## config.mk

```make
export PLATFORM = ihp-sg13g2
export DESIGN_NAME = feature_vector_loader
export DESIGN_NICKNAME = d
export VERILOG_FILES = /design/src/rtl/feature_vector_loader.sv
export SDC_FILE = /design/constraint.sdc
export NUM_CORES = 1
export LEC_CHECK = 0
export BUFFER_PORTS_ARGS = -buffer_cell sg13g2_buf_2
export CAP_MARGIN = 20
export CORE_UTILIZATION = 54
export DETAILED_ROUTE_END_ITERATION = 16
export GPL_ROUTABILITY_DRIVEN = 0
export PLACE_DENSITY = 0.92
export SLEW_MARGIN = 0
export SYNTH_ARGS = -nofsm -noshare
export SYNTH_HDL_FRONTEND = slang
export SYNTH_SLANG_ARGS = --single-unit
```

## constraint.sdc

```tcl
create_clock -name i_clk -period 2.4 [get_ports i_clk]
set_input_delay 0.72 -clock i_clk [delete_from_list [all_inputs] [get_ports i_clk]]
set_output_delay 0.72 -clock i_clk [all_outputs]
set_load 0.05 [all_outputs]
```

## src/rtl/feature_vector_loader.sv

```systemverilog
// Assembles N_INPUTS signed 16-bit stream samples into one vector held stable for a parallel consumer.
// Latency: final beat accepted at edge t -> o_vec_valid high from edge t+1; err_len one cycle after a violation.
// Backpressure: o_s_ready drops while a completed vector has nowhere to go (HOLD, or FULL with FEATURE_LOADER_DOUBLE_BUFFER_EN).
module feature_vector_loader #(
   parameter int N_INPUTS = 4,
   parameter int CNT_W    = 16
) (
   input  logic                       i_clk,
   input  logic                       i_rst,
   input  logic signed [15:0]         i_s_data,
   input  logic                       i_s_valid,
   input  logic                       i_s_last,
   output logic                       o_s_ready,
   output logic [N_INPUTS-1:0][15:0]  o_vec_out,
   output logic                       o_vec_valid,
   input  logic                       i_vec_ready,
   output logic                       o_err_len,
   output logic [CNT_W-1:0]           o_vec_cnt
);

   localparam int IDX_W = $clog2(N_INPUTS);
   localparam logic [IDX_W-1:0] LAST_IDX = IDX_W'(N_INPUTS - 1);

   typedef enum logic [1:0] {ST_FILL, ST_FULL, ST_HOLD} state_t;

   state_t                      r_state;
   logic [IDX_W-1:0]            r_idx;
   logic [N_INPUTS-1:0][15:0]   r_fill;
   logic                        r_vec_valid;
   logic                        r_err_len;
   logic [CNT_W-1:0]            r_vec_cnt;
`ifdef FEATURE_LOADER_DOUBLE_BUFFER_EN
   logic [N_INPUTS-1:0][15:0]   r_out;
`endif

   logic                        w_accept;
   logic                        w_handoff;
   logic                        w_at_last;
   logic [N_INPUTS-1:0][15:0]   w_fill_nxt;

   // Ready depends only on the registered state (and reset), never on i_s_valid.
   // In double-buffer mode the FSM never visits HOLD, so "in FILL" covers both modes.
   assign o_s_ready   = !i_rst && (r_state == ST_FILL);
   assign w_accept    = i_s_valid && o_s_ready;
   assign w_handoff   = r_vec_valid && i_vec_ready;
   assign w_at_last   = (r_idx == LAST_IDX);

   assign o_vec_valid = r_vec_valid;
   assign o_err_len   = r_err_len;
   assign o_vec_cnt   = r_vec_cnt;
`ifdef FEATURE_LOADER_DOUBLE_BUFFER_EN
   assign o_vec_out   = r_out;
`else
   assign o_vec_out   = r_fill;
`endif

   // Fill buffer as it will look after this cycle's beat, so a completing beat can move straight to the output.
   always_comb begin
      w_fill_nxt = r_fill;
      if (w_accept) begin
         w_fill_nxt[r_idx] = i_s_data;
      end
   end

   // Fill FSM, fill index, output register, length-error pulse and handoff counter.
   always_ff @(posedge i_clk) begin
      if (i_rst) begin
         r_state     <= ST_FILL;
         r_idx       <= '0;
         r_fill      <= '0;
         r_vec_valid <= 1'b0;
         r_err_len   <= 1'b0;
         r_vec_cnt   <= '0;
`ifdef FEATURE_LOADER_DOUBLE_BUFFER_EN
         r_out       <= '0;
`endif
      end else begin
         r_err_len <= 1'b0;
         if (w_handoff) begin
            r_vec_cnt <= r_vec_cnt + CNT_W'(1);
         end
         if (w_accept) begin
            r_fill <= w_fill_nxt;
         end
         case (r_state)
            ST_FILL: begin
`ifdef FEATURE_LOADER_DOUBLE_BUFFER_EN
               if (w_handoff) begin
                  r_vec_valid <= 1'b0;
               end
`endif
               if (w_accept) begin
                  if (w_at_last) begin
                     // Vector complete; a missing end marker still delivers but flags the length.
                     r_idx     <= '0;
                     r_err_len <= !i_s_last;
`ifdef FEATURE_LOADER_DOUBLE_BUFFER_EN
                     if (!r_vec_valid || w_handoff) begin
                        r_out       <= w_fill_nxt;
                        r_vec_valid <= 1'b1;
                     end else begin
                        r_state <= ST_FULL;
                     end
`else
                     r_vec_valid <= 1'b1;
                     r_state     <= ST_HOLD;
`endif
                  end else if (i_s_last) begin
                     // Short frame: drop what was collected and start over.
                     r_idx     <= '0;
                     r_err_len <= 1'b1;
                  end else begin
                     r_idx <= r_idx + IDX_W'(1);
                  end
               end
            end
`ifdef FEATURE_LOADER_DOUBLE_BUFFER_EN
            ST_FULL: begin
               // Output is taken this cycle: refill it from the waiting buffer, valid stays high.
               if (w_handoff) begin
                  r_out   <= r_fill;
                  r_state <= ST_FILL;
               end
            end
`endif
            ST_HOLD: begin
               if (w_handoff) begin
                  r_vec_valid <= 1'b0;
                  r_state     <= ST_FILL;
               end
            end
            default: begin
               r_state <= ST_FILL;
            end
         endcase
      end
   end

endmodule

```

==> impl_metrics.json, run 1 <==
{
  "grt_pass1_vias": 3302,
  "hold_viol_final": 0,
  "drc_errors": 0,
  "cp.buffers_inverters": 3,
  "finalClockSkew_ps": 4.64,
  "wl_metal2_mm": 7.51,
  "n_tap_cell": 0,
  "path_clk_slew_ps": 30,
  "final.period_utilization_pct": 81.9,
  "synth_comb_area_leader": "simple AND/OR/NAND/NOR gates",
  "critical_path.cell_chain": "buf_2 > or2_1 > inv_2 > buf_2",
  "htreeDepth": 4,
  "status": "finished with violations",
  "cts.path.max_buffers": 2,
  "worstMarginPinSlew_ps": 515,
  "worstPathRequired_ps": 1680,
  "antenna_found_initial": 0,
  "powerDensity_nw_per_um2": 332,
  "cts-root-buf": "buf_4",
  "wl_metal4_um": 746,
  "most-common-layout-cells": "nand2_1 (125), buf_2 (103), dfrbpq_1 (84), tiehi (84), a21oi_1 (64)",
  "seq_power_share_pct": 65.5,
  "final_common_cell": "nand2_1",
  "cts_buffers": 17,
  "dp_hpwl_mm": 11.7,
  "cts_resized": 0,
  "ys_seq_area_share_pct": 59.5,
  "drtIter0Drc": 290,
  "critPathSlowestCell": "or2_1",
  "wl_per_cell_um": 23.8,
  "final_antenna_net_count": 0,
  "rsz0062_at_grt": "false",
  "area_growth_pct": 27.7,
  "grt_pass1_wl_mm": 22.4,
  "setup_tns_ps": 0,
  "cp_max_fo": 7,
  "worstSetupEndpointType": "primary output",
  "crit_family": "buffers and inverters",
  "synth_compound_area_share_pct": 11.6,
  "clkPwrFrac_pct": 30.1,
  "synth_cells": 390,
  "switching_power_uw": 468,
  "worstSetupPathType": "primary input to primary output",
  "final_core_util_pct": 71.5,
  "max-cap-violations": 0,
  "clk_latency_ps": 340,
  "drt-total-wl_mm": 14.5,
  "slowest_delay_ps": 180,
  "worst_setup_path_start_kind": "primary input",
  "cts.sinks": 84,
  "cts_hold_buf": 0,
  "failed_checks": "fanout limit",
  "worstHoldPathType": "flip-flop to flip-flop",
  "vias_per_cell": 5.32,
  "multi_input_area_um2": 2460,
  "io_buffers": 103,
  "tritoncts": "done",
  "cp_common_cell": "buf_2",
  "finalMaxSlewViolations": 0,
  "internal_power_uw": 2460,
  "grt_overflow": 0,
  "fmax_mhz": 509,
  "ys.flop_type": "dfrbpq_1",
  "setup_viol": 0,
  "dr.pass1.iters": 4,
  "synthMuxAreaShare_pct": 0,
  "regArea_um2": 4120,
  "synth-seq-cells": 84,
  "drv_fanout": 1,
  "peakVddDrop_mv": 4.88,
  "final_nets": 620,
  "grt_max_degree": 17,
  "p_leak_uw": 0.268,
  "synth_area_um2": 6920,
  "post-cts-setup-buffers": 0,
  "worstPathArrival_ps": 1240,
  "ys_types": 26,
  "dieWidth_um": 148,
  "p_sw_share_pct": 16.0,
  "ys_warn_count": 1,
  "coreArea_um2": 12400,
  "finalCriticalPeriod_ps": 1960,
  "grt_use_total_pct": 9.23,
  "power_frac_comb_pct": 4.4,
  "rows": 29,
  "drive_gt1_share_pct": 24.0,
  "num-fill-cells": 578,
  "antenna_cells": 0,
  "die_area_um2": 22000,
  "p_total_uw": 2930,
  "start_util_pct": 56.0,
  "wl_metal3_mm": 6.24,
  "io_pins": 104,
  "die_h_um": 148,
  "avgSynthCellArea_um2": 17.7,
  "synthSimpleGateAreaFrac_pct": 21.9,
  "vias": 3242,
  "slew_headroom_pct": 79.5,
  "synth_xor_xnor_area_share_pct": 2.10
}
routing by layer:
metal | vias to the layer above | part of all wire [%] | GRT usage [%]
Metal5 | - | 0 | 0
Metal3 | 123 | 43 | 13.8
Metal4 | 0 | 5.1 | 0.462
Metal1 | 1706 | - | -
Metal2 | 1413 | 52 | 23.8
per-stage QoR:
stage / hold slack (ps) / area, um2 / setup WS [ps] / cells
detailed placement: 290 / 8380 / 447 / 580
global placement: 286 / 8380 / 474 / 580
floorplan: 353 / 7520 / 663 / 473
CTS: 300 / 8840 / 436 / 609
finish: 296 / 8840 / 436 / 609
global route: 318 / 8840 / 398 / 609
state kept, by name, indices dropped and copies added, names as in the netlist:
signal / flops
o_err_len: 1
o_vec_cnt: 16
o_vec_out: 64
o_vec_valid: 1
r_idx: 2
path summary, 6_finish.rpt:
check	start	slack, ps	depth (start not counted)	endpoint
max	i_rst	440	4	o_s_ready
min	o_vec_out[50]	300	2	o_vec_out[50]
max reg2reg	r_idx[0]	980	5	o_vec_out[29]
min reg2reg	o_vec_out[50]	300	2	o_vec_out[50]
tightest hold or removal path: cells and delay by family, from the launching register on:
kind            cells  cell delay (ps)
flops               1              180
compound gates      1               50
simple gates        1               30
power groups by stage:
stage | combinational (uW) | clock, uW | sequential (uW)
floorplan | 54.2 | 0 | 1960
global placement | 122 | 0 | 1940
detailed placement | 125 | 0 | 1940
CTS | 126 | 899 | 1920
global route | 141 | 959 | 1920
finish | 128 | 883 | 1920
cell families after synthesis:
kind of cell	after synthesis
flip-flops	84
buffers and inverters	32
AND/OR/NAND/NOR	181
AO/OA/AOI/OAI	82
XOR/XNOR	10
other	1
cell type report:
| class | count | area share [%] |
|---|---|---|
| Tie cell | 84 | 6.90 |
| Clock buffer | 17 | 4.43 |
| Inverter | 6 | 0.390 |
| Clock inverter | 12 | 0.739 |
| Sequential cell | 84 | 46.6 |
| Timing Repair Buffer | 133 | 13.1 |
| Multi-Input combinational cell | 273 | 27.9 |
synthesized netlist by cell type, types with 3 or more instances:
cell type	count	area [um2]
inv_1	5	27.2
nand4_1	10	109
nor4_2	4	87.1
buf_2	8	72.6
nand2_2	10	109
a21oi_2	10	145
o21ai_1	7	63.5
a21oi_1	64	581
nand3_1	7	63.5
or3_1	6	76.2
nand2_1	125	907
xnor2_1	3	43.5
dfrbpq_1	84	4120
xor2_1	7	102
buf_8	5	118
buf_1	11	79.8
nor2_1	11	79.8
Power figures use the tool's default switching activity.
==> run 2: changes to the inputs <==
--- a/config.mk
+++ b/config.mk
@@ -7,10 +7,10 @@
 export LEC_CHECK = 0
 export BUFFER_PORTS_ARGS = -buffer_cell sg13g2_buf_2
 export CAP_MARGIN = 20
-export CORE_UTILIZATION = 54
+export CORE_UTILIZATION = 53
 export DETAILED_ROUTE_END_ITERATION = 16
 export GPL_ROUTABILITY_DRIVEN = 0
-export PLACE_DENSITY = 0.92
+export PLACE_DENSITY = 0.91
 export SLEW_MARGIN = 0
 export SYNTH_ARGS = -nofsm -noshare
 export SYNTH_HDL_FRONTEND = slang
==> constraint.sdc (replaced) <==
create_clock -name i_clk -period 1.9 [get_ports i_clk]
set_input_delay 0.57 -clock i_clk [delete_from_list [all_inputs] [get_ports i_clk]]
set_output_delay 0.57 -clock i_clk [all_outputs]
set_load 0.05 [all_outputs]
==> run 2 against run 1 <==
The flow still finishes with violations (fanout limit). Utilization is 0.18 points lower. Non-clock buffer count grew 2. Via count shrank 1.5%. Power grew 26%. Register-to-register slack worse by 370 ps. Count of clock-buffer cells in the layout unchanged. Wire length fell by 1.9%. Largest power group unchanged. Clock power is 27% higher. Combinational power up 27%. Worst hold slack better by 2.3 ps. Largest cell class unchanged.
==> impl_metrics.json, run 2 (same netlist as run 1, synthesis figures left out) <==
{
  "powerDensity_nw_per_um2": 417,
  "vias": 3194,
  "area_growth_pct": 28.5,
  "max-cap-violations": 0,
  "worstSetupEndpointType": "primary output",
  "dp_hpwl_mm": 11.4,
  "cts_resized": 0,
  "p_leak_uw": 0.275,
  "io_buffers": 103,
  "worstHoldPathType": "flip-flop to flip-flop",
  "dieWidth_um": 149,
  "worst_slack_ps": 218,
  "finalCriticalPeriod_ps": 1680,
  "slew_headroom_pct": 83.5,
  "fin_cells": 611,
  "dp_worst_setup_slack_ps": 225,
  "path_clk_slew_ps": 30,
  "coreArea_um2": 12500,
  "grt_max_degree": 17,
  "grt_use_total_pct": 8.86,
  "io_pins": 104,
  "drt-total-wl_mm": 14.2,
  "cts_buffers": 17,
  "cts_hold_buf": 0,
  "start_util_pct": 55.5,
  "drc_errors": 0,
  "grt_pass1_vias": 3255,
  "htreeDepth": 4,
  "worstPathArrival_ps": 1110,
  "dp.cells": 582,
  "cts.path.max_buffers": 2,
  "wl_metal2_mm": 7.90,
  "cts-root-buf": "buf_4",
  "grt_overflow": 0,
  "finalClockSkew_ps": 7.73,
  "rows": 29,
  "final_area_um2": 8890,
  "wl_metal3_mm": 5.95,
  "clk_latency_ps": 330,
  "wl_metal4_um": 366,
  "final_antenna_net_count": 0,
  "die_area_um2": 22300,
  "cts.sinks": 84,
  "final_nets": 622,
  "final_common_cell": "nand2_1",
  "failed_checks": "fanout limit",
  "setup_viol": 0,
  "grt_pass1_wl_mm": 22.1,
  "post-cts-setup-buffers": 0,
  "worstMarginPinSlew_ps": 415,
  "most-common-layout-cells": "nand2_1 (125), buf_2 (106), dfrbpq_1 (84), tiehi (84), a21oi_1 (64)",
  "worstPathRequired_ps": 1330,
  "die_h_um": 149,
  "dr.pass1.iters": 4,
  "antenna_found_initial": 0,
  "cp_max_fo": 7,
  "tritoncts": "done",
  "rsz0062_at_grt": "false",
  "vias_per_cell": 5.23,
  "worst_setup_path_start_kind": "primary input",
  "final.period_utilization_pct": 88.5,
  "worstSetupPathType": "primary input to primary output",
  "drv_fanout": 1,
  "drive_gt1_share_pct": 24.7,
  "setup_tns_ps": 0,
  "timing.hold.ws_ps": 298,
  "drtIter0Drc": 165,
  "finalMaxSlewViolations": 0,
  "peakVddDrop_mv": 9.51,
  "antenna_cells": 0,
  "n_tap_cell": 0,
  "fmax_mhz": 595,
  "wl_per_cell_um": 23.3,
  "largest_reg_flops": 64,
  "hold_viol_final": 0,
  "placed_area_um2": 8440,
  "status": "finished with violations"
}
==> run 2: cell types whose count changed in the layout (fill, tap and decap cells not counted), sizes merged <==
cell  before  now
buf      150  152
==> run 2: final cells by class <==
| class | count | area, um2 |
|---|---|---|
| repair buffers | 135 | 1210 |
| multi-input cells | 273 | 2460 |
| clock buffers | 17 | 392 |
| clock inverters | 12 | 65.3 |
| tie cells | 84 | 610 |
| inverters | 6 | 34.5 |
| flip-flops and latches | 84 | 4120 |
| fillers | 576 | 3580 |
==> run 2: report_power, final <==
part           internal [uW]  switching, uW
clock                    653            464
combinational           41.3            121
sequential              2420           8.30
==> run 2: layer usage <==
layer | vias up | share of wire, % | global-route usage [%]
Metal4 | 0 | 2.6 | 0
Metal3 | 63 | 42 | 13.2
Metal1 | 1705 | - | -
Metal5 | - | 0 | 0
Metal2 | 1426 | 56 | 23.4
==> run 2: stage by stage <==
step                      power [uW]  utilization, %
after floorplan                 2550               -
after global placement          2610            67.6
after detailed placement        2610            67.6
after CTS                       3720            71.3
after global routing            3820            71.3
final                           3710            71.3
==> run 2: critical path: stages <==
cell   delay (ps)
buf_2          70
or2_1         190
inv_2         100
buf_2         170
==> run 2: path summary, 6_finish.rpt <==
| path | from | endpoint | slack [ps] | depth (start not counted) |
|---|---|---|---|---|
| min reg2reg | o_vec_out[39] | o_vec_out[39] | 300 | 2 |
| max | i_rst | o_s_ready | 220 | 4 |
| min | o_vec_out[39] | o_vec_out[39] | 300 | 2 |
| max reg2reg | o_vec_valid | o_vec_out[54] | 610 | 6 |
==> run 3: changes to the inputs <==
--- a/config.mk
+++ b/config.mk
@@ -11,6 +11,7 @@
 export DETAILED_ROUTE_END_ITERATION = 16
 export GPL_ROUTABILITY_DRIVEN = 0
 export PLACE_DENSITY = 0.91
+export RECOVER_POWER = 25
 export SLEW_MARGIN = 0
 export SYNTH_ARGS = -nofsm -noshare
 export SYNTH_HDL_FRONTEND = slang
==> run 3 against run 2 <==
The flow still finishes with violations (fanout limit). Via count is 0.25% lower. Critical path depth stayed put. Sequential share of layout area is 0.20 points higher. Critical path type unchanged. Sequential power hardly changed. Fmax is 3.8% lower. Die area stayed put. Non-clock buffer count stayed put. Register-to-register slack worse by 70 ps. Worst hold slack worse by 1.4 ps. Flip-flop and latch count stayed put. Final area is 0.43% lower. Power is 0.13% lower. Critical endpoint unchanged.
==> impl_metrics.json, run 3 (same netlist as run 1, synthesis figures left out) <==
{
  "status": "finished with violations",
  "failed_checks": "fanout limit",
  "post-cts-setup-buffers": 0,
  "worstHoldStart": "o_vec_out[39]",
  "io_buffers": 103,
  "grt_pass1_wl_mm": 22.1,
  "largest_reg_flops": 64,
  "dieWidth_um": 149,
  "io_pins": 104,
  "clk_latency_ps": 330,
  "placed_area_um2": 8440,
  "antenna_cells": 0,
  "die_h_um": 149,
  "crit_family": "buffers and inverters",
  "grtUsagemetal2_pct": 23.4,
  "min_path_cells": 2,
  "cts-root-buf": "buf_4",
  "critPathSlowestCell": "buf_2",
  "antenna_found_initial": 0,
  "cts_resized": 0,
  "final.period_utilization_pct": 92.0,
  "metal3_usage_pct": 13.2,
  "tritoncts": "done",
  "dp_hpwl_mm": 11.4,
  "final_core_util_pct": 71.0,
  "finalClockSkew_ps": 7.37,
  "path_clk_slew_ps": 30,
  "dr.pass1.iters": 4,
  "setup_viol": 0,
  "rsz0062_at_grt": "false",
  "slowest_delay_ps": 190,
  "hold_path_end": "o_vec_out[39]",
  "powerDensity_nw_per_um2": 418,
  "hold_viol_final": 0,
  "slew_headroom_pct": 83.5,
  "grt_busiest_layer": "Metal2",
  "rows": 29,
  "grt_max_degree": 17,
  "worstHoldPathType": "flip-flop to flip-flop",
  "final_antenna_net_count": 0,
  "vias": 3186,
  "grt_overflow": 0,
  "final_nets": 622,
  "worstPathArrival_ps": 1180,
  "cts_hold_buf": 0,
  "worstMarginPinSlew_ps": 414,
  "r2r-end": "o_vec_out[14]",
  "drc_errors": 0,
  "final_area_um2": 8850,
  "path_depth": 4,
  "drt-total-wl_mm": 14.2,
  "drv_fanout": 1,
  "critical_path.cell_chain": "buf_2 > or2_1 > inv_1 > buf_2",
  "finalMaxSlewViolations": 0,
  "start_util_pct": 55.5,
  "max-cap-violations": 0,
  "p_leak_uw": 0.275,
  "cp_max_fo": 7,
  "drive_gt1_share_pct": 21.8,
  "setup_tns_ps": 0,
  "wl_per_cell_um": 23.3,
  "grt_pass1_vias": 3255,
  "worstSetupEndpointType": "primary output",
  "worstSetupPathType": "primary input to primary output",
  "fmax_mhz": 572,
  "final_common_cell": "nand2_1",
  "worst_setup_path_start_kind": "primary input",
  "grt_use_total_pct": 8.86,
  "most-common-layout-cells": "nand2_1 (125), buf_2 (90), dfrbpq_1 (84), tiehi (84), a21oi_1 (64)",
  "r2r_start": "o_vec_valid",
  "n_tap_cell": 0,
  "cp_common_cell": "buf_2",
  "peakVddDrop_mv": 7.45,
  "drtIter0Drc": 168,
  "finalCriticalPeriod_ps": 1750,
  "htreeDepth": 4,
  "worstPathRequired_ps": 1330,
  "vias_per_cell": 5.21,
  "area_growth_pct": 27.9,
  "coreArea_um2": 12500,
  "cts_buffers": 17,
  "cts.path.max_buffers": 2,
  "rr_worst_depth": 7,
  "cts.sinks": 84,
  "r2r_slack_ps": 540,
  "die_area_um2": 22300,
  "grt_util_metal4_pct": 0,
  "cp.buffers_inverters": 3
}
[run 3: changes by cell type in the layout (fill, tap and decap cells not counted)]
cell   delta
buf_2    -16
inv_1     +1
buf_4     -1
inv_2     -1
buf_1    +17
[run 3: how the worst max path moves through the flow]
stage / start / endpoint / slack (ps)
final: i_rst / o_s_ready / 150
after floorplan: i_rst / o_vec_out[22] / 430
after CTS: i_rst / o_s_ready / 220
after global placement: i_rst / o_s_ready / 240
after detailed placement: i_rst / o_s_ready / 230
after global routing: i_rst / o_s_ready / 110
[run 3: report_power, final]
group | switching (uW) | internal [uW]
Clock | 462 | 653
Sequential | 8.19 | 2420
Combinational | 121 | 39.0
Total | 591 | 3110
[run 3: final cells by class]
class                           count  area (um2)
Clock buffer                       17         392
Clock inverter                     12        65.3
Fill cell                         589        3620
Inverter                            6        32.7
Multi-Input combinational cell    273        2460
Sequential cell                    84        4120
Tie cell                           84         610
Timing Repair Buffer              135        1180
[run 3: metal layers]
| layer | routed length, um | up-vias |
|---|---|---|
| Metal1 | - | 1705 |
| Metal4 | 362 | 0 |
| Metal2 | 7870 | 1410 |
| Metal5 | 0 | - |
| Metal3 | 5980 | 71 |
[run 3: tightest hold or removal path, cell delays in order, from the launching register on]
cell,delay (ps)
dfrbpq_1,170
nand2_1,30
a21oi_1,50
[run 3: metrics by stage]
stage                     cells  setup WS, ps  hold slack (ps)  power [uW]
after global routing        611           108              314        3810
after floorplan             473           434              353        2550
after global placement      582           237              286        2610
final                       611           152              297        3700
after CTS                   611           221              300        3720
after detailed placement    582           225              291        2610
